Note: the PDK is modified. The flow below ran on ASAP7 with modified .lib files, in which the cells' delays, pin capacitances and power were randomly rescaled. The results are therefore not those of the original ASAP7. The other PDK files (.lef, .gds, wire RC) are unchanged.

File: src/rtl/id_pkg.sv
// Shared decode constants and the instruction-class helper for the decode queue stage.
package id_pkg;

  localparam logic [5:0] OP_RTYPE = 6'h00;
  localparam logic [5:0] OP_J     = 6'h02;
  localparam logic [5:0] OP_JAL   = 6'h03;
  localparam logic [5:0] OP_COP1  = 6'h11;

  typedef enum logic [1:0] {
    ITYPE_R    = 2'b00,
    ITYPE_I    = 2'b01,
    ITYPE_J    = 2'b10,
    ITYPE_COP1 = 2'b11
  } i_type_e;

  function automatic i_type_e classify(input logic [5:0] op);
    case (op)
      OP_RTYPE:     classify = ITYPE_R;
      OP_J, OP_JAL: classify = ITYPE_J;
      OP_COP1:      classify = ITYPE_COP1;
      default:      classify = ITYPE_I;
    endcase
  endfunction

endpackage

File: src/rtl/id_fifo.sv
// Circular instruction queue: power-of-two depth, head presented combinationally,
// flush and reset return it to empty with both pointers at zero.
module id_fifo
  import id_pkg::*;
#(
  parameter int DEPTH = 4,
  parameter int WIDTH = 64
) (
  input  logic                       clk,
  input  logic                       reset,
  input  logic                       flush,
  input  logic                       push,
  input  logic                       pop,
  input  logic [WIDTH-1:0]           wdata,
  output logic [WIDTH-1:0]           rdata,
  output logic [$clog2(DEPTH):0]     count,
  output logic                       empty
);

  localparam int AW = $clog2(DEPTH);
  localparam int CW = AW + 1;

  logic [WIDTH-1:0] mem_r [DEPTH];
  logic [AW-1:0]    wr_ptr_r;
  logic [AW-1:0]    rd_ptr_r;
  logic [CW-1:0]    count_r;
  logic             full_s;
  logic             push_ok_s;
  logic             pop_ok_s;

  assign full_s    = (count_r == CW'(DEPTH));
  assign empty     = (count_r == {CW{1'b0}});
  assign push_ok_s = push && !full_s && !flush;
  assign pop_ok_s  = pop && !empty && !flush;
  assign rdata     = mem_r[rd_ptr_r];
  assign count     = count_r;

  // Pointer and occupancy tracking; pointers wrap naturally since DEPTH is a power of two.
  always_ff @(posedge clk or posedge reset) begin
    if (reset) begin
      wr_ptr_r <= {AW{1'b0}};
      rd_ptr_r <= {AW{1'b0}};
      count_r  <= {CW{1'b0}};
    end else if (flush) begin
      wr_ptr_r <= {AW{1'b0}};
      rd_ptr_r <= {AW{1'b0}};
      count_r  <= {CW{1'b0}};
    end else begin
      if (push_ok_s) wr_ptr_r <= wr_ptr_r + AW'(1);
      if (pop_ok_s)  rd_ptr_r <= rd_ptr_r + AW'(1);
      case ({push_ok_s, pop_ok_s})
        2'b10:   count_r <= count_r + CW'(1);
        2'b01:   count_r <= count_r - CW'(1);
        default: count_r <= count_r;
      endcase
    end
  end

  // Entry storage; contents are meaningless outside the occupied window, so no reset.
  always_ff @(posedge clk) begin
    if (push_ok_s) mem_r[wr_ptr_r] <= wdata;
  end

endmodule

File: src/rtl/id_queue_stage.sv
// Instruction decode stage: queues fetched {instr, pc} pairs and decodes the head
// into a registered output slot with valid/ready handshake, halt freeze and flush.
module id_queue_stage
  import id_pkg::*;
#(
  parameter int DEPTH = 4,
  parameter int PC_W  = 32
) (
  input  logic                   clk,
  input  logic                   reset,
  input  logic                   if_valid,
  input  logic [31:0]            if_instr,
  input  logic [PC_W-1:0]        if_pc,
  output logic                   if_ready,
  input  logic                   halt_fetch,
  input  logic                   halt_control,
  input  logic                   flush,
  input  logic                   ex_ready,
  output logic                   id_valid,
  output logic [5:0]             opcode,
  output logic [4:0]             format,
  output logic [5:0]             funct,
  output logic [4:0]             rs,
  output logic [4:0]             rt,
  output logic [4:0]             rd,
  output logic [4:0]             sa,
  output logic [15:0]            imm,
  output logic [25:0]            offset,
  output logic [4:0]             base,
  output logic [4:0]             bltz,
  output logic [1:0]             i_type,
  output logic [PC_W-1:0]        pc_out,
  output logic                   halt_out,
  output logic [4:0]             rs_reg,
  output logic [4:0]             rt_reg,
  output logic [$clog2(DEPTH):0] count
);

  localparam int CW = $clog2(DEPTH) + 1;
  localparam int FW = 32 + PC_W;

  logic            push_s;
  logic            pop_s;
  logic            empty_s;
  logic [FW-1:0]   head_s;
  logic [31:0]     head_instr_s;
  logic [PC_W-1:0] head_pc_s;

  assign if_ready     = (count < CW'(DEPTH));
  assign push_s       = if_valid && if_ready && !halt_fetch && !flush;
  assign pop_s        = !empty_s && !halt_control && !flush && (!id_valid || ex_ready);
  assign head_instr_s = head_s[FW-1:PC_W];
  assign head_pc_s    = head_s[PC_W-1:0];

  id_fifo #(
    .DEPTH (DEPTH),
    .WIDTH (FW)
  ) u_fifo (
    .clk   (clk),
    .reset (reset),
    .flush (flush),
    .push  (push_s),
    .pop   (pop_s),
    .wdata ({if_instr, if_pc}),
    .rdata (head_s),
    .count (count),
    .empty (empty_s)
  );

  // Register-file read addresses follow the queue head, forced to zero when empty.
  always_comb begin
    rs_reg = 5'd0;
    rt_reg = 5'd0;
    if (empty_s) begin
      rs_reg = 5'd0;
      rt_reg = 5'd0;
    end else begin
      rs_reg = head_instr_s[25:21];
      rt_reg = head_instr_s[20:16];
    end
  end

  // Decoded output slot: loads on pop, empties when consumed with nothing behind it,
  // otherwise holds (which covers both downstream stall and halt_control freeze).
  always_ff @(posedge clk or posedge reset) begin
    if (reset) begin
      id_valid <= 1'b0;
      halt_out <= 1'b0;
      opcode   <= 6'd0;
      format   <= 5'd0;
      funct    <= 6'd0;
      rs       <= 5'd0;
      rt       <= 5'd0;
      rd       <= 5'd0;
      sa       <= 5'd0;
      imm      <= 16'd0;
      offset   <= 26'd0;
      base     <= 5'd0;
      bltz     <= 5'd0;
      i_type   <= 2'b00;
      pc_out   <= {PC_W{1'b0}};
    end else begin
      halt_out <= halt_control;
      if (flush) begin
        id_valid <= 1'b0;
      end else if (pop_s) begin
        id_valid <= 1'b1;
        opcode   <= head_instr_s[31:26];
        format   <= head_instr_s[25:21];
        rs       <= head_instr_s[25:21];
        base     <= head_instr_s[25:21];
        rt       <= head_instr_s[20:16];
        bltz     <= head_instr_s[20:16];
        rd       <= head_instr_s[15:11];
        sa       <= head_instr_s[10:6];
        funct    <= head_instr_s[5:0];
        imm      <= head_instr_s[15:0];
        offset   <= head_instr_s[25:0];
        i_type   <= classify(head_instr_s[31:26]);
        pc_out   <= head_pc_s;
      end else if (!halt_control && (!id_valid || ex_ready)) begin
        id_valid <= 1'b0;
      end else begin
        id_valid <= id_valid;
      end
    end
  end

endmodule

File: config.mk
export PLATFORM = asap7
export DESIGN_NAME = id_queue_stage
export DESIGN_NICKNAME = d
export VERILOG_FILES = /design/src/rtl/id_pkg.sv /design/src/rtl/id_fifo.sv /design/src/rtl/id_queue_stage.sv
export SDC_FILE = /design/constraint.sdc
export NUM_CORES = 1
export LEC_CHECK = 0
export BC_NLDM_LIB_FILES = /design/modified/asap7sc7p5t_AO_RVT_FF_nldm_211120.lib /design/modified/asap7sc7p5t_INVBUF_RVT_FF_nldm_220122.lib /design/modified/asap7sc7p5t_OA_RVT_FF_nldm_211120.lib /design/modified/asap7sc7p5t_SIMPLE_RVT_FF_nldm_211120.lib /design/modified/asap7sc7p5t_SEQ_RVT_FF_nldm_220123.lib
export BUFFER_PORTS_ARGS = -buffer_cell BUFx2_ASAP7_75t_R
export CORE_MARGIN = 1
export CORE_UTILIZATION = 40
export CORNER = BC
export CTS_BUF_LIST = BUFx8_ASAP7_75t_R
export DETAILED_ROUTE_END_ITERATION = 6
export GPL_TIMING_DRIVEN = 0
export HOLD_SLACK_MARGIN = 6.0
export PLACE_DENSITY = 0.66
export SLEW_MARGIN = 25
export SYNTH_ARGS = -nofsm -noshare
export SYNTH_HDL_FRONTEND = slang
export SYNTH_SLANG_ARGS = --single-unit
File: constraint.sdc
# times in ps, capacitances in fF
create_clock -name clk -period 250 [get_ports clk]
set_input_delay 12.5 -clock clk [delete_from_list [all_inputs] [get_ports clk]]
set_output_delay 12.5 -clock clk [all_outputs]
set_load 10 [all_outputs]
File: asap7_excerpts/config.mk
# Some lines of asap7/config.mk
# A value set with ?= is a default, which the design's own settings replace.
export DONT_USE_CELLS          = *x1p*_ASAP7* *xp*_ASAP7*
export DONT_USE_CELLS          += SDF* ICG*
export IO_PLACER_H             ?= M4
export IO_PLACER_V             ?= M5
export PLACE_DENSITY ?= 0.60
export MIN_ROUTING_LAYER       ?= M2
export MIN_CLK_ROUTING_LAYER   ?= M4
export MAX_ROUTING_LAYER       ?= M7
File: asap7_excerpts/tech.lef
# Some lines of asap7/lef/asap7_tech_1x_201209.lef
LAYER M2
  TYPE ROUTING ;
  DIRECTION HORIZONTAL ;
  WIDTH 0.018 ;
  PITCH 0.045 0.036 ;
END M2
LAYER M3
  TYPE ROUTING ;
  DIRECTION VERTICAL ;
  PITCH 0.036 ;
  WIDTH 0.018 ;
END M3
LAYER M4
  TYPE ROUTING ;
  DIRECTION HORIZONTAL ;
  PITCH 0.048 ;
  WIDTH 0.024 ;
END M4
LAYER M5
  TYPE ROUTING ;
  DIRECTION VERTICAL ;
  PITCH 0.048 ;
  WIDTH 0.024 ;
END M5
LAYER M6
  TYPE ROUTING ;
  DIRECTION HORIZONTAL ;
  PITCH 0.064 ;
  WIDTH 0.032 ;
END M6
LAYER M7
  TYPE ROUTING ;
  DIRECTION VERTICAL ;
  PITCH 0.064 ;
  WIDTH 0.032 ;
  TYPE ROUTING ;
  DIRECTION VERTICAL ;
END M7
# Some lines of asap7/lef/asap7sc7p5t_28_R_1x_220121a.lef
SITE asap7sc7p5t
  CLASS CORE ;
  SIZE 0.054 BY 0.270 ;
END asap7sc7p5t
File: asap7_excerpts/setRC.tcl
# Some lines of asap7/setRC.tcl
# kohm/um and fF/um, for estimates until the routed wires are extracted.
set_layer_rc -layer M2 -resistance 4.62311E-02 -capacitance 1.84542E-01
set_layer_rc -layer M3 -resistance 3.63251E-02 -capacitance 1.53955E-01
set_layer_rc -layer M4 -resistance 2.03083E-02 -capacitance 1.89434E-01
set_layer_rc -layer M5 -resistance 1.93005E-02 -capacitance 1.71593E-01
set_layer_rc -layer M6 -resistance 1.18619E-02 -capacitance 1.76146E-01
set_layer_rc -layer M7 -resistance 1.25311E-02 -capacitance 1.47030E-01
set_wire_rc -signal -resistance 3.23151E-02 -capacitance 1.73323E-01
set_wire_rc -clock -resistance 5.13971E-02 -capacitance 1.44549E-01
File: asap7_excerpts/modified/cells.lib
/* modified .lib (not the original values) */
/* An excerpt, not the whole library; the values are the modified ones that the flow read. It holds,
   for a selection of cell families, the type with the most total area after synthesis (run 1). Some
   cells of the worst setup path after synthesis (run 1) are included. Delay tables are given for
   some arcs of that path, cut to the rows and columns near its slews and loads. Where several
   tables fit an arc's edges, the slowest sets its delay; tables that set no delay on this path are
   left out. Further tables are examples, with their first few index points only. Units and nominal
   conditions, the same in each file, are given once. Other cells, attributes and tables are
   omitted. */
/* /design/modified/asap7sc7p5t_AO_RVT_FF_nldm_211120.lib (modified) */
library (asap7sc7p5t_AO_RVT_FF_nldm_211120) {
  delay_model : table_lookup;
  capacitive_load_unit (1,ff);
  leakage_power_unit : "1pW";
  time_unit : "1ps";
  voltage_unit : "1V";
  nom_voltage : 0.77;
  lu_table_template (delay_template_7x7_x1) {
    variable_1 : input_net_transition;
    variable_2 : total_output_net_capacitance;
  }
  cell (AO21x1_ASAP7_75t_R) {
    area : 0.08748;
    pin (Y) {
      direction : output;
      function : "(A1 * A2) + (B)";
      max_capacitance : 46.08;
      timing () {
        related_pin : "B";
        timing_sense : positive_unate;
        timing_type : combinational;
        when : "(!A1 * A2)";
        cell_rise (delay_template_7x7_x1) {
          index_1 ("10, 20");
          index_2 ("0.72, 1.44, 2.88");
          values ( \
            "8.75553, 10.3144, 13.2228", \
            "10.3254, 11.9166, 14.8539" \
          );
        }
      }
    }
    pin (A1) {
      direction : input;
      capacitance : 0.514607;
    }
    pin (A2) {
      direction : input;
      capacitance : 0.526364;
    }
    pin (B) {
      direction : input;
      capacitance : 0.526604;
    }
  }
  cell (AO21x2_ASAP7_75t_R) {
    area : 0.10206;
    leakage_power () {
      value : 183.961;
    }
    pin (Y) {
      direction : output;
      function : "(A1 * A2) + (B)";
      max_capacitance : 92.16;
    }
    pin (A1) {
      direction : input;
      capacitance : 0.514297;
    }
    pin (A2) {
      direction : input;
      capacitance : 0.527513;
    }
    pin (B) {
      direction : input;
      capacitance : 0.527723;
    }
  }
}
/* /design/modified/asap7sc7p5t_INVBUF_RVT_FF_nldm_220122.lib (modified) */
library (asap7sc7p5t_INVBUF_RVT_FF_nldm_211120) {
  lu_table_template (delay_template_7x7_x1) {
    variable_1 : input_net_transition;
    variable_2 : total_output_net_capacitance;
  }
  cell (BUFx2_ASAP7_75t_R) {
    area : 0.0729;
    leakage_power () {
      value : 136.556;
    }
    pin (Y) {
      direction : output;
      function : "A";
      max_capacitance : 92.16;
      timing () {
        related_pin : "A";
        timing_sense : positive_unate;
        timing_type : combinational;
        cell_fall (delay_template_7x7_x1) {
          index_1 ("5, 10, 20");
          index_2 ("5.76, 11.52, 23.04");
          values ( \
            "13.9831, 18.9814, 28.6716", \
            "15.1425, 20.1393, 29.8403", \
            "17.4012, 22.3675, 32.0632" \
          );
        }
      }
    }
    pin (A) {
      direction : input;
      capacitance : 0.496256;
    }
  }
  cell (INVx1_ASAP7_75t_R) {
    area : 0.04374;
    leakage_power () {
      value : 76.9742;
    }
    pin (Y) {
      direction : output;
      function : "!A";
      max_capacitance : 46.08;
      timing () {
        related_pin : "A";
        timing_sense : negative_unate;
        timing_type : combinational;
        cell_rise (delay_template_7x7_x1) {
          index_1 ("5, 10");
          index_2 ("0.72, 1.44");
          values ( \
            "3.75808, 5.18704", \
            "4.82754, 6.40386" \
          );
        }
      }
    }
    pin (A) {
      direction : input;
      capacitance : 0.711065;
    }
  }
}
/* /design/modified/asap7sc7p5t_OA_RVT_FF_nldm_211120.lib (modified) */
library (asap7sc7p5t_OA_RVT_FF_nldm_211120) {
  lu_table_template (delay_template_7x7_x1) {
    variable_1 : input_net_transition;
    variable_2 : total_output_net_capacitance;
  }
  power_lut_template (power_template_7x7_x1) {
    variable_1 : input_transition_time;
    variable_2 : total_output_net_capacitance;
  }
  cell (OA211x2_ASAP7_75t_R) {
    area : 0.11664;
    pin (Y) {
      direction : output;
      function : "(A1 * B * C) + (A2 * B * C)";
      max_capacitance : 92.16;
      timing () {
        related_pin : "C";
        timing_sense : positive_unate;
        timing_type : combinational;
        when : "(A1 * A2 * B)";
        cell_fall (delay_template_7x7_x1) {
          index_1 ("10, 20");
          index_2 ("1.44, 2.88, 5.76");
          values ( \
            "30.9642, 34.1154, 39.1127", \
            "34.5074, 37.6638, 42.6449" \
          );
        }
      }
    }
    pin (A1) {
      direction : input;
      capacitance : 0.459991;
    }
    pin (A2) {
      direction : input;
      capacitance : 0.484856;
    }
    pin (B) {
      direction : input;
      capacitance : 0.371464;
    }
    pin (C) {
      direction : input;
      capacitance : 0.380172;
    }
  }
  cell (OA21x2_ASAP7_75t_R) {
    area : 0.10206;
    leakage_power () {
      value : 179.957;
    }
    pin (Y) {
      direction : output;
      function : "(A1 * B) + (A2 * B)";
      max_capacitance : 92.16;
      internal_power () {
        related_pin : "B";
        when : "(!A1 * A2)";
        rise_power (power_template_7x7_x1) {
          index_1 ("5, 10");
          index_2 ("1.44, 2.88");
          values ( \
            "0.271953, 0.284538", \
            "0.264563, 0.276313" \
          );
        }
      }
    }
    pin (A1) {
      direction : input;
      capacitance : 0.525603;
    }
    pin (A2) {
      direction : input;
      capacitance : 0.551216;
    }
    pin (B) {
      direction : input;
      capacitance : 0.540873;
    }
  }
}
/* /design/modified/asap7sc7p5t_SIMPLE_RVT_FF_nldm_211120.lib (modified) */
library (asap7sc7p5t_SIMPLE_RVT_FF_nldm_250407) {
  lu_table_template (delay_template_7x7) {
    variable_1 : input_net_transition;
    variable_2 : total_output_net_capacitance;
  }
  power_lut_template (power_template_7x7) {
    variable_1 : input_transition_time;
    variable_2 : total_output_net_capacitance;
  }
  cell (AND2x2_ASAP7_75t_R) {
    area : 0.08748;
    cell_leakage_power : 154.448;
    leakage_power () {
      value : 154.448;
    }
    pin (Y) {
      direction : output;
      function : "(A * B)";
      max_capacitance : 92.16;
    }
    pin (A) {
      direction : input;
      capacitance : 0.469387;
    }
    pin (B) {
      direction : input;
      capacitance : 0.478919;
    }
  }
  cell (AND4x1_ASAP7_75t_R) {
    area : 0.10206;
    pin (Y) {
      direction : output;
      function : "(A * B * C * D)";
      max_capacitance : 46.08;
      timing () {
        related_pin : "B";
        timing_sense : positive_unate;
        timing_type : combinational;
        cell_rise (delay_template_7x7) {
          index_1 ("40, 80");
          index_2 ("0.72, 1.44");
          values ( \
            "29.2142, 32.5027", \
            "34.365, 37.7259" \
          );
        }
      }
    }
    pin (A) {
      direction : input;
      capacitance : 0.5458;
    }
    pin (B) {
      direction : input;
      capacitance : 0.509503;
    }
    pin (C) {
      direction : input;
      capacitance : 0.508052;
    }
    pin (D) {
      direction : input;
      capacitance : 0.522946;
    }
  }
  cell (FAx1_ASAP7_75t_R) {
    area : 0.20412;
    cell_leakage_power : 276.317;
    leakage_power () {
      value : 276.317;
    }
    pin (CON) {
      direction : output;
      function : "(!A * !B) + (!A * !CI) + (!B * !CI)";
      max_capacitance : 46.08;
      timing () {
        related_pin : "CI";
        timing_sense : negative_unate;
        timing_type : combinational;
        when : "(!A * B)";
        cell_rise (delay_template_7x7) {
          index_1 ("5, 10, 20");
          index_2 ("1.44, 2.88");
          values ( \
            "15.7949, 22.6847", \
            "17.1148, 24.0541", \
            "19.9032, 26.8497" \
          );
        }
      }
    }
    pin (SN) {
      direction : output;
      function : "(A * B * !CI) + (A * !B * CI) + (!A * B * CI) + (!A * !B * !CI)";
      max_capacitance : 46.08;
    }
    pin (A) {
      direction : input;
      capacitance : 1.40986;
    }
    pin (B) {
      direction : input;
      capacitance : 1.54697;
    }
    pin (CI) {
      direction : input;
      capacitance : 1.13939;
    }
  }
  cell (NAND2x1_ASAP7_75t_R) {
    area : 0.08748;
    cell_leakage_power : 158.459;
    leakage_power () {
      value : 158.459;
    }
    pin (Y) {
      direction : output;
      function : "(!A) + (!B)";
      max_capacitance : 46.08;
      internal_power () {
        related_pin : "B";
        rise_power (power_template_7x7) {
          index_1 ("5, 10, 20");
          index_2 ("0.72, 1.44, 2.88");
          values ( \
            "0.279711, 0.305815, 0.329699", \
            "0.255113, 0.277761, 0.304103", \
            "0.246417, 0.259966, 0.278142" \
          );
        }
      }
    }
    pin (A) {
      direction : input;
      capacitance : 0.744496;
    }
    pin (B) {
      direction : input;
      capacitance : 0.745579;
    }
  }
  cell (NAND3x1_ASAP7_75t_R) {
    area : 0.16038;
    pin (Y) {
      direction : output;
      function : "(!A) + (!B) + (!C)";
      max_capacitance : 46.08;
      timing () {
        related_pin : "C";
        timing_sense : negative_unate;
        timing_type : combinational;
        cell_fall (delay_template_7x7) {
          index_1 ("40, 80, 160");
          index_2 ("0.72, 1.44");
          values ( \
            "10.675, 12.7952", \
            "11.378, 14.1646", \
            "9.94224, 13.8966" \
          );
        }
      }
    }
    pin (A) {
      direction : input;
      capacitance : 0.980269;
    }
    pin (B) {
      direction : input;
      capacitance : 0.953552;
    }
    pin (C) {
      direction : input;
      capacitance : 0.920053;
    }
  }
  cell (NOR2x1_ASAP7_75t_R) {
    area : 0.08748;
    cell_leakage_power : 91.7458;
    leakage_power () {
      value : 91.7458;
    }
    pin (Y) {
      direction : output;
      function : "(!A * !B)";
      max_capacitance : 46.08;
      timing () {
        related_pin : "A";
        timing_sense : negative_unate;
        timing_type : combinational;
        cell_rise (delay_template_7x7) {
          index_1 ("5, 10");
          index_2 ("0.72, 1.44");
          values ( \
            "4.8051, 6.14292", \
            "5.6682, 7.04872" \
          );
        }
      }
    }
    pin (A) {
      direction : input;
      capacitance : 1.10033;
    }
    pin (B) {
      direction : input;
      capacitance : 1.11523;
    }
  }
  cell (OR3x1_ASAP7_75t_R) {
    area : 0.08748;
    cell_leakage_power : 126.684;
    leakage_power () {
      value : 126.684;
    }
    pin (Y) {
      direction : output;
      function : "(A) + (B) + (C)";
      max_capacitance : 46.08;
      timing () {
        related_pin : "A";
        timing_sense : positive_unate;
        timing_type : combinational;
        cell_rise (delay_template_7x7) {
          index_1 ("5, 10");
          index_2 ("0.72, 1.44, 2.88");
          values ( \
            "7.589, 9.17024, 12.134", \
            "8.65807, 10.2413, 13.2108" \
          );
        }
      }
    }
    pin (A) {
      direction : input;
      capacitance : 0.568715;
    }
    pin (B) {
      direction : input;
      capacitance : 0.533473;
    }
    pin (C) {
      direction : input;
      capacitance : 0.562253;
    }
  }
  cell (TIEHIx1_ASAP7_75t_R) {
    area : 0.04374;
    cell_leakage_power : 1.48754;
    leakage_power () {
      value : 1.48754;
    }
    pin (H) {
      direction : output;
      function : "1";
    }
  }
  cell (XNOR2x2_ASAP7_75t_R) {
    area : 0.16038;
    cell_leakage_power : 259.333;
    leakage_power () {
      value : 259.333;
    }
    pin (Y) {
      direction : output;
      function : "(A * B) + (!A * !B)";
      max_capacitance : 92.16;
      timing () {
        related_pin : "A";
        timing_sense : non_unate;
        timing_type : combinational;
        cell_rise (delay_template_7x7) {
          index_1 ("5, 10");
          index_2 ("1.44, 2.88");
          values ( \
            "17.625, 19.5523", \
            "18.6071, 20.539" \
          );
        }
      }
    }
    pin (A) {
      direction : input;
      capacitance : 0.909082;
    }
    pin (B) {
      direction : input;
      capacitance : 0.852046;
    }
  }
}
/* /design/modified/asap7sc7p5t_SEQ_RVT_FF_nldm_220123.lib (modified) */
library (asap7sc7p5t_SEQ_RVT_FF_nldm_220123) {
  lu_table_template (delay_template_7x7) {
    variable_1 : input_net_transition;
    variable_2 : total_output_net_capacitance;
  }
  power_lut_template (passive_power_template_7x1) {
    variable_1 : input_transition_time;
  }
  cell (DFFASRHQNx1_ASAP7_75t_R) {
    area : 0.37908;
    pin (QN) {
      direction : output;
      function : "IQN";
      max_capacitance : 46.08;
      timing () {
        related_pin : "CLK";
        timing_sense : non_unate;
        timing_type : rising_edge;
        cell_rise (delay_template_7x7) {
          index_1 ("5, 10");
          index_2 ("11.52, 23.04");
          values ( \
            "45.6412, 65.0349", \
            "46.6259, 65.978" \
          );
        }
      }
    }
    pin (CLK) {
      direction : input;
      capacitance : 0.367301;
    }
    pin (D) {
      direction : input;
      capacitance : 0.455103;
    }
    pin (RESETN) {
      direction : input;
      capacitance : 0.586124;
    }
    pin (SETN) {
      direction : input;
      capacitance : 0.850056;
    }
    ff (IQN,IQNN) {
      clear : "!SETN";
      clocked_on : "CLK";
      next_state : "!D";
      preset : "!RESETN";
    }
  }
  cell (DFFHQNx1_ASAP7_75t_R) {
    area : 0.2916;
    leakage_power () {
      value : 355.647;
    }
    pin (QN) {
      direction : output;
      function : "IQN";
      max_capacitance : 46.08;
    }
    pin (CLK) {
      direction : input;
      capacitance : 0.381067;
      internal_power () {
        when : "(!D * !QN)";
        fall_power (passive_power_template_7x1) {
          index_1 ("5, 10, 20");
          values ( \
            "0.802932, 0.796451, 0.790682" \
          );
        }
      }
    }
    pin (D) {
      direction : input;
      capacitance : 0.453585;
    }
    ff (IQN,IQNN) {
      clocked_on : "CLK";
      next_state : "!D";
    }
  }
}
(results with the modified .lib)
* Yosys cells after proc, flatten, opt, wreduce, memory -nomap -nowiden
Memories as Yosys holds them, arrays and structs flattened.
Index checks and enable logic that the tools add are counted.
** Cells by class
- Add/subtract/negate cells :: 4
- $lt $le $gt $ge :: 1
- Eq/ne operators :: 6
- Mux-type cells :: 14
- Bitwise logic cells :: 1
- Reduce and logical (&&, ||, !) cells :: 26
** Operator list (count)
- $eq 6x2->1 const B :: 2
- $logic_and 1x1->1 :: 11
- $mux 5 :: 2
- $mux 2 :: 4
- $eq 6x5->1 const B :: 1
- $logic_not 1->1 :: 6
- $logic_not 6->1 :: 1
- $pmux 2 s3 :: 1
- $pmux 3 s2 :: 1
- $reduce_bool 3->1 :: 2
- $mux 1 :: 5
- $add 2x1->2 const B :: 2
- $reduce_bool 2->1 :: 2
- $add 3x1->3 const B :: 1
- $eq 3x3->1 const B :: 1
- $logic_not 3->1 :: 1
- $lt 3x3->1 const B :: 1
- $mux 3 :: 1
- $sub 3x1->3 const B :: 1
- $eq 2x1->1 const B :: 1
- $eq 2x2->1 const B :: 1
- $reduce_and 2->1 :: 1
- $reduce_or 2->1 :: 1
- $logic_or 1x1->1 :: 1
- $not 1->1 :: 1
** Word-level totals
- Bits in registers :: 117
- RAM bits :: 256
- Input bits :: 71
- Output and inout port bits :: 139
- Logic and storage cells :: 68
- Memories kept :: 1
** Memory list
- u_fifo.mem_r :: words 4, bits a word 64, read ports 1, clocked after memory_dff 0, wr ports 1, line id_fifo.sv:23 : logic [WIDTH-1:0] mem_r [DEPTH];

* Longest topological paths before layout
Gate-level depths: netlist (run 1).
- Word-level depth :: 10
- Gate-level depth with buffers :: 8
- Gate-level depth less buffers :: 7

* Cells and area by module
From an unflattened synthesis (run 1), not the netlist that was laid out.
** Second synthesis, totals
- Cell total of the unflattened synthesis :: 1896
- Area total of the unflattened synthesis :: 230.583 um^2
** By module, submodules not included
- id_fifo :: instances 1, cells an instance 1527, area an instance 181.623 um^2, seq. area each 77.303 um^2
- id_queue_stage :: instances 1, cells an instance 369, area an instance 48.960 um^2, seq. area each 25.777 um^2

* Worst setup path after synthesis (run 1)
Ideal clock, no wire load.
- Path type :: reg2reg
- From :: register u_fifo.count_r[2] (netlist: u_fifo.count[2])
- To :: register u_fifo.count_r[2] (netlist: u_fifo.count[2])
- Library setup time :: 9.2 ps
- Data arrival time :: 198.7 ps
- Required time :: 240.8 ps
- Path slack :: 42.1 ps
- Stages on the path, launching flop included :: 9
- Path buffers :: 1
- Clock period less this slack :: 207.9 ps
- Cell sequence :: DFFASRHQNx1 NAND3x1 OA211x2 BUFx2 AND3x1 FAx1 AND4x1 AO21x1 OA21x2
** Between the ends
- Longest elaborated chain between the ends :: 10
- Elaborated cells between the ends (all ways) :: 22
- Classes of those cells :: add/sub: 2; order compare: 1; eq/ne: 3; mux: 2; reduce/logical: 14
** Ends and longest elaborated chain
- start, declared :: line id_fifo.sv:26 : logic [CW-1:0] count_r;
- start signal, assigned :: line id_fifo.sv:43 : count_r <= {CW{1'b0}};
- start signal, assigned :: line id_fifo.sv:47 : count_r <= {CW{1'b0}};
- start signal, assigned :: line id_fifo.sv:52 : 2'b10: count_r <= count_r + CW'(1);
- branches (longest 10 deep; another with $lt 3x3->1)
Several ways; the timed one is not identified.
A chain may end at the register's enable or synchronous reset.

* Worst setup path in the final report (run 1)
- From :: register u_fifo.rd_ptr_r[1]
- To :: output rt_reg[4]
** Between the ends
- Longest elaborated chain between the ends :: 2
** Ends and longest elaborated chain
- start, declared :: line id_fifo.sv:25 : logic [AW-1:0] rd_ptr_r;
- start signal, assigned :: line id_fifo.sv:42 : rd_ptr_r <= {AW{1'b0}};
- start signal, assigned :: line id_fifo.sv:46 : rd_ptr_r <= {AW{1'b0}};
- start signal, assigned :: line id_fifo.sv:50 : if (pop_ok_s) rd_ptr_r <= rd_ptr_r + AW'(1);
- $mem_v2 4x64
- $mux 5 :: line id_queue_stage.sv:74 : if (empty_s) begin
- end, declared :: line id_queue_stage.sv:35 : output logic [4:0] rt_reg,
Every way passes these cells.

* The excerpt's cells in the synthesized netlist (run 1)
** Instances and area
- DFFHQNx1 :: count 256, area 74.650 um^2
- DFFASRHQNx1 :: count 75, area 28.431 um^2
- NAND2x1 :: count 257, area 22.482 um^2
- OA21x2 :: count 195, area 19.902 um^2
- OA211x2 :: count 115, area 13.414 um^2
- NOR2x1 :: count 132, area 11.547 um^2
- AO21x2 :: count 112, area 11.431 um^2
- BUFx2 :: count 135, area 9.842 um^2
- INVx1 :: count 190, area 8.311 um^2
- OR3x1 :: count 56, area 4.899 um^2
- AO21x1 :: count 33, area 2.887 um^2
- AND2x2 :: count 14, area 1.225 um^2
- XNOR2x2 :: count 2, area 0.321 um^2
- FAx1 :: count 1, area 0.204 um^2
- NAND3x1 :: count 1, area 0.160 um^2
- AND4x1 :: count 1, area 0.102 um^2
- TIEHIx1 :: count 1, area 0.044 um^2
- types not in the excerpt (18) :: count 89, area 11.649 um^2
- all cells :: count 1665, area 221.499 um^2

* Worst setup path after synthesis (run 1), arc by arc
Ideal clock, no wire load.
** Start of the path
- Path type :: reg2reg
- Clock arrival at the launching flip-flop :: 0.0 ps
** Arc by arc
- DFFASRHQNx1 :: arc CLK->QN, edges rise->rise, input transition 0.0 ps, fanout 7, output load 14.95 fF, arc delay 50.4 ps
- NAND3x1 :: arc C->Y, edges rise->fall, input transition 60.4 ps, fanout 2, output load 0.87 fF, arc delay 11.5 ps
- OA211x2 :: arc C->Y, edges fall->fall, input transition 14.7 ps, fanout 1, output load 0.50 fF, arc delay 30.6 ps
- BUFx2 :: arc A->Y, edges fall->fall, input transition 9.6 ps, fanout 10, output load 6.37 fF, arc delay 15.6 ps
- AND3x1 :: arc B->Y, edges fall->fall, input transition 13.5 ps, fanout 1, output load 1.14 fF, arc delay 16.2 ps
- FAx1 :: arc CI->CON, edges fall->rise, input transition 9.0 ps, fanout 3, output load 2.59 fF, arc delay 22.4 ps
- AND4x1 :: arc B->Y, edges rise->rise, input transition 44.8 ps, fanout 1, output load 0.52 fF, arc delay 28.9 ps
- AO21x1 :: arc B->Y, edges rise->rise, input transition 11.1 ps, fanout 1, output load 0.55 fF, arc delay 8.6 ps
- OA21x2 :: arc A2->Y, edges rise->rise, input transition 5.0 ps, fanout 1, output load 0.46 fF, arc delay 14.6 ps
** At the end point
- Data arrival time :: 198.7 ps
- Required time :: 240.8 ps
- Path slack :: 42.1 ps

(results with the modified .lib)
==> impl.org, run 1 <==
** Place
- Once detailed placement completed, the half-perimeter wirelength came to 3690 µm.
- Pre-CTS setup slack :: 47.5 ps
- Final weighted congestion in routability-driven placement :: 0.555
- Post-placement cell area :: 245 µm²
- PortBufs :: 208

** Detailed routing
- Wire length after detailed routing :: 5500 µm
- DR iter-0 viols :: 238
- Routed wirelength normalized by instance count :: 2.21 µm
- Remaining DRCs :: 0
- After detailed routing, the M4 layer carries 477 µm of wire.
- Routed length on M3 :: 2650 µm
- The first detailed-routing pass took 4 iterations.
- Routed length on M2 :: 2190 µm
- Using the TritonRoute via totals, the vias-per-cell ratio works out to 6.76.
- Remaining antenna violation count :: 0
- Across all layers, the routed design uses 16800 vias.

** Floorplanning
- Core Region :: 545 µm²
- The die covers 652 µm².
- The initialized floorplan defines 86 standard-cell rows.
- In this run the vertical extent of the chip is 25.5 µm.
- Measured along the x axis, the die boundary spans 25.5 µm.
- Starting density of the core :: 40.6%
- I/O pin cnt :: 210

** Pwr
- Part of the total power dissipated in the clock network :: 16.5%
- Internal power of the cells :: 8.26 mW
- Total power :: 12.1 mW
- For this design the ratio of total power to cell area is 43800 mW/mm².
- Leakage power summed over all cells :: 323 nW
- The worst-case IR drop observed on VDD is 13000 µV.
- Per report_power, the combinational group accounts for 51.0% of the total.
- Switching share of total power :: 31.7%
- Proportion of power drawn by flip-flops and latches :: 32.5%
- Net switching power :: 3.84 mW

** Clock network
- Clock Tree Root :: BUFx8
- Skew-Pair Late Insertion Delay :: 44 ps
- TritonCTS built the clock tree.
- Buffer depth of the longest clock path :: 3
- TritonCTS Buffers :: 40
- Post-CTS sizing :: 0
- Clock transition at the registers of the reported paths :: 10 ps
- Total number of clock tree sinks :: 331
- Clock H-tree levels :: 2

** Yosys
- For this run, the number of Yosys warnings is 1.
- Each instance of the synthesized netlist takes up on average 0.133 µm².
- Number of distinct standard cells referenced by the synthesized netlist :: 35
- After synthesis the cells add up to 221 µm².
- Proportion of register bits with asynchronous set or reset after synthesis :: 22.7%
- For this run, the leading register cell type out of synthesis is DFFHQNx1.
- The cell count after synthesis came out at 1665.
- Summing the sequential cell areas from Yosys gives 46.5% of the chip area.
- In this run, synthesis produced a sequential element count of 331.

** Global route
- Overall track demand over capacity in global routing :: 10.0%
- Pin count of the biggest net entering global routing :: 76
- First-pass GRT wire length :: 8260 µm
- The total overflow left after global routing is 0.
- Via count of the first global-routing pass :: 15500

** Worst setup path
- Cell class contributing the biggest share of worst-path delay :: buffers and inverters
- The slowest stage of the critical path belongs to the cell BUFx2.
- The critical path goes through BUFx2 > BUFx2 > INVx1 > BUFx2 > OAI21x1 > AO21x1 > AND2x2 > BUFx2.
- The worst register-to-register path begins at u_fifo.count[2].
- The worst setup path is launched from a register.
- Worst Setup Path Type :: reg -> out
- In this run the worst path has a maximum fanout of 10.
- STA puts the critical path data required time at 238 ps.
- STA puts the critical path data arrival time at 219 ps.
- On the worst path, the slowest cell contributes a delay of 26 ps.
- STA classifies the critical path endpoint as an output pin.
- The worst register-to-register path ends at u_fifo.count[2].
- The setup check on the worst reg-to-reg path leaves a slack of 47 ps.
- By instance count, the cell type seen most on the critical path is BUFx2.
- Together, buffers and inverters on the worst path number 5.
- Measured in cells, the most critical reg-to-reg path has a length of 8.

** Cells and area
- Relative to the synthesized area, the layout overhead comes to 24.7%.
- Leaving out fill and tap cells, the most frequent cell in the layout is BUFx2.
- Post-layout net count :: 2357
- The library cells used most frequently in the layout, excluding fill and tap cells, are 639 x BUFx2, 257 x NAND2x1, 256 x DFFHQNx1.
- Total inserted antenna cells :: 0
- In the final layout, the share of cells above drive strength 1 is 51.6%.
- Final standard cell utilization of the core :: 50.6%
- The finished cells cover 276 µm².
- After filler insertion, the fill cell instance count of the layout stands at 2810.

** STA
- At the pin with the least slew margin, the transition time is 203 ps.
- Hold Vio Cnt, Final :: 0
- Setup slack on the critical path of the routed design comes to 18.7 ps.
- Setup violation total in the final timing report :: 0
- The worst pin sits at a relative slew slack of 36.5%.
- Setup repair after global routing left no endpoint under its margin.
- The max-slew violation total from the final report was 0.
- The smallest clock period supported by the final layout is computed as 231 ps.
- Between clock sinks in the finished design, the worst skew comes to 2.14 ps.
- Final TNS setup :: 0 ps
- In the finished design, the share of the clock period the worst path needs comes to 92.5%.
- For this run, the top clock speed supported by timing is 4320 MHz.

** Outcome
- Status :: complete, no violations

** Flow run
- Number of max-cap violations :: 0

** Worst hold path
- Class of the worst hold path :: in -> async
power by group through the flow:
stage          Sequential (mW)  Combinational [mW]  Clock (mW)
4_1_cts                   3.94                6.17        2.00
3_5_place_dp              3.98                5.77           0
6_report                  3.94                6.17        1.99
5_1_grt                   3.97                6.35        2.07
3_3_place_gp              3.97                5.74           0
2_1_floorplan             3.95                4.76           0
registers in the layout, indices dropped and copies added, names as in the netlist:
signal           count
pc_out              32
rd                   4
u_fifo.count         3
i_type               2
u_fifo.wr_ptr_r      2
imm                  2
u_fifo.rd_ptr_r      2
u_fifo.mem_r       256
sa                   4
opcode               6
id_valid             1
offset              11
halt_out             1
funct                5
layout make-up:
class	instances	area [µm²]	area share [%]
Sequential cell	331	103	37.3
Buffer	174	15.9	5.75
Timing Repair Buffer	504	36.7	13.3
Multi-Input combinational cell	967	94.0	34.0
Tie cell	75	3.28	1.19
Clock inverter	26	1.28	0.465
Clock buffer	48	8.40	3.04
Inverter	192	8.49	3.07
Tap cell	172	5.02	1.82
Yosys cell counts (3+ instances only):
cell | count | area [µm²]
AND2x2 | 14 | 1.22
AND3x1 | 5 | 0.437
AO21x1 | 33 | 2.89
AO21x2 | 112 | 11.4
BUFx12f | 14 | 3.67
BUFx2 | 135 | 9.84
BUFx3 | 22 | 1.92
BUFx6f | 3 | 0.437
DFFASRHQNx1 | 75 | 28.4
DFFHQNx1 | 256 | 74.6
INVx1 | 190 | 8.31
NAND2x1 | 257 | 22.5
NOR2x1 | 132 | 11.5
OA211x2 | 115 | 13.4
OA21x2 | 195 | 19.9
OAI21x1 | 16 | 1.87
OR2x2 | 13 | 1.14
OR3x1 | 56 | 4.90
timing repair:
action	in CTS	in global routing
setup endpoints to repair	0	0
hold buffers	295	1
setup buffers	0	0
endpoints found under the hold margin	265	14
per-stage QoR:
stage,hold slack [ps],instances
floorplan,6.22,1739
global placement,16.3,2119
finish,7.12,2489
detailed placement,16.4,2119
CTS,6.01,2488
global route,6.34,2489
tightest hold or removal path: stages:
cell	delay, ps
BUFx2	7
BUFx2	9
INVx2	39
worst max path at each step:
| stage | from | endpoint | slack (ps) | depth (start not counted) |
|---|---|---|---|---|
| 6_report | u_fifo.rd_ptr_r[1] | rt_reg[4] | 19 | 8 |
| 5_1_grt | u_fifo.rd_ptr_r[1] | rs_reg[0] | 10 | 8 |
| 4_1_cts | u_fifo.rd_ptr_r[1] | rs_reg[4] | 17 | 8 |
| 3_5_place_dp | u_fifo.count[2] | u_fifo.count[2] | 47 | 8 |
| 3_3_place_gp | u_fifo.count[2] | u_fifo.count[2] | 48 | 8 |
| 2_1_floorplan | u_fifo.count[2] | u_fifo.count[2] | 42 | 8 |
cell families after synthesis:
family                     Yosys count  share of synthesized area, %
xor gates and xnor gates             2                         0.145
other                                1                        0.0197
buffers and inverters              366                          11.0
and+or+nand+nor                    485                          19.3
DFF                                331                          46.5
adders and majority gates            1                        0.0922
AOI/OAI and AO/OA                  479                          22.9
metal layers:
metal	vias up	global-route usage, %	part of all wire [%]
M1	6495	-	-
M2	9243	23.8	40
M3	904	20.4	48
M4	191	2.30	8.7
M5	0	2.32	3.3
M6	0	0	0
M7	-	0	0
(Power assumes the default switching activity.)
==> run 2: changes to the inputs <==
Settings changed: CTS_CLUSTER_DIAMETER set to 50, MAX_ROUTING_LAYER set to M5.
(results with the modified .lib)
==> run 2 against run 1 <==
Effect of this change:
- clock power is essentially flat
- clock skew decreased by 0.11 ps
- global-route usage up 3.0 points
- maximum frequency barely moved
- total power hardly changed
- sequential power is essentially flat
- combinational power about the same
- register-to-register slack hardly changed
- wire length down 0.11%
- non-clock buffer count rose by 1
- die area unchanged
- largest power group unchanged
==> impl.org, run 2 (same netlist as run 1, synthesis figures left out) <==
** Cells and area
- Flip-flop count of the largest register after layout :: 256
- After the last flow step, the layout net total stands at 2358.
- Filler Cell Count :: 2813
- The number of antenna diodes in the final layout is 0.
- Of the cells placed in the final design, the portion with a size suffix greater than 1 is 51.6%.
- Summing all flip-flop and latch instances after layout gives 103 µm².
- Layout overhead on the synthesized area :: 24.7%
- Largest registers :: u_fifo.mem_r x256, pc_out x32, offset x11
- Cell Count, Final, Fillers Out :: 2490
- Reg with most FFs :: u_fifo.mem_r
- The top cell types in the final layout, fill and taps aside, are 640 x BUFx2, 257 x NAND2x1, 256 x DFFHQNx1.
- Most common cell after layout, fill and taps aside :: BUFx2
- Footprint of the multi-input gates :: 94.0 µm²
- Final standard cell utilization of the core :: 50.6%

** Pwr
- Total power :: 12.1 mW
- Power density over the cells :: 43800 mW/mm²
- Highest ir drop seen on vdd :: 13000 µV
- Leakage power summed over all cells :: 323 nW

** Worst setup path
- Startpoint type of the worst setup path :: register
- CP Data Arrival Time :: 219 ps
- Worst Setup Path Type :: reg -> out
- STA classifies the critical path endpoint as an output pin.
- Of all nets on the critical path, the largest fanout is 10.
- Required time worst endpoint :: 238 ps

** Detailed routing
- The detail route stage leaves a number of antenna-violating nets equal to 0.
- After detailed routing, the number of remaining DRC violations is 0.
- Dividing the detail-routed wire length by the instance count gives 2.21 µm.
- Routed M4 length :: 469 µm
- After detailed routing, the total wire length is 5490 µm.
- The detailed router put a total of 2190 µm of wire on M2.
- The routed layout has 16700 vias.
- Via density per instance :: 6.71
- In this run, the number of DRC markers left after iteration 0 of detailed routing was 257.
- For this run, the detailed router's first-pass iteration total came to 3.
- In the detailed route, the total length drawn on M3 is 2650 µm.

** STA
- For the pin with the worst max-slew slack, the measured transition is 202 ps.
- Number of pins with negative max-slew slack in the final report :: 0
- Setup repair after global routing left no endpoint under its margin.
- The worst pin sits at a relative slew slack of 36.8%.
- The final critical path takes up 92.5% of the cycle.
- After layout, the minimum clock period comes to 231 ps.
- Achievable Freq :: 4330 MHz
- Setup violation total in the final timing report :: 0
- The final number of hold-violating endpoints was 0.
- Skew final :: 2.03 ps
- The worst path meets setup with 18.9 ps of slack.
- Adding up every negative setup slack in the final design gives 0 ps.

** Floorplanning
- The initial utilization of the core area, before any placement, comes to 40.6%.
- I/O pin cnt :: 210
- Floorplan die height :: 25.5 µm
- Core Region :: 545 µm²
- From left edge to right edge, the die measures 25.5 µm.
- The die covers 652 µm².
- # rows :: 86

** Place
- Pre-CTS setup slack :: 47.4 ps
- Buffers placed on the I/O ports in this run total 208.
- Routability-driven placement finished with a final weighted congestion of 0.609.
- Once placement completed, the tool counted placed cells totaling 2119.
- Placed wire-length estimate after detailed placement :: 3690 µm

** Clock network
- Clock H-tree levels :: 2
- Skew-Pair Late Insertion Delay :: 44 ps
- Setup fix buffers added after clock tree synthesis :: 0
- Post-CTS repair changed the size of 0 cells.
- Post-cts hold buffer count :: 296
- TritonCTS Buffers :: 40
- Buffer depth of the longest clock path :: 3
- Clock Tree Root :: BUFx8
- TritonCTS built the clock tree.
- Clock transition at the registers of the reported paths :: 10 ps
- Total number of clock tree sinks :: 331

** Global route
- The first global-routing pass estimated 8270 µm of wire.
- Global routing used 13.1% of the available tracks.
- Remaining Overflow, GRT :: 0
- Entering global routing, the biggest net connects 76 pins.
- The number of global-route vias before repair came to 15500.

** Flow run
- The tool flagged a number of max-cap violations equal to 0.

** Outcome
- The run finished with clean final reports.

** Worst hold path
- Class of the worst hold path :: in -> async
## run 2: changes by cell type in the layout (fill, tap and decap cells not counted), sizes merged
cell | previous run | this run
BUF | 726 | 727
## run 2: where the power goes
part           switching, mW  leakage (nW)  total, mW  internal [mW]
Sequential             0.432           106       3.94           3.50
Clock                  0.618          12.9       1.99           1.37
Combinational           2.79           204       6.17           3.38
## run 2: per-layer routing
metal | vias to the layer above | GRT usage (%) | share of wire (%)
M5 | 0 | 2.30 | 3.3
M4 | 194 | 2.21 | 8.5
M6 | 0 | - | 0
M2 | 9130 | 24.0 | 40
M7 | - | - | 0
M1 | 6497 | - | -
M3 | 891 | 20.4 | 48
## run 2: path summary, 6_finish.rpt
kind,end,slack [ps],cells after the start,startpoint
setup / recovery,rt_reg[4],19,8,u_fifo.rd_ptr_r[1]
hold / removal,funct[3],7,3,reset
setup reg to reg,u_fifo.count[2],47,8,u_fifo.count[2]
hold reg to reg,i_type[0],24,1,i_type[0]
max in group asynchronous,offset[18],190,3,reset
min in group clk,u_fifo.mem_r[0][34],9,5,if_instr[2]
## run 2: critical path, stage by stage (launching register included)
cell and delay, ps:
DFFASRHQNx1 23, BUFx2 16, BUFx2 19, INVx1 19
BUFx2 26, OAI21x1 14, AO21x1 14, AND2x2 17
BUFx2 18
## run 2: layout make-up
type                    instances  share of cell area (%)
repair buffers                505                    13.3
clock inverters                26                   0.464
well taps                     172                    1.82
plain buffers                 174                    5.75
tie cells                      75                    1.19
inverters                     192                    3.07
clock buffers                  48                    3.04
flip-flops and latches        331                    37.3
multi-input cells             967                    34.0
## run 2: through the flow
step | instance area, µm² | hold slack, ps
6_report | 276 | 6.53
5_1_grt | 276 | 6.33
4_1_cts | 276 | 6.03
3_5_place_dp | 245 | 16.4
3_3_place_gp | 245 | 16.3
2_1_floorplan | 225 | 6.22
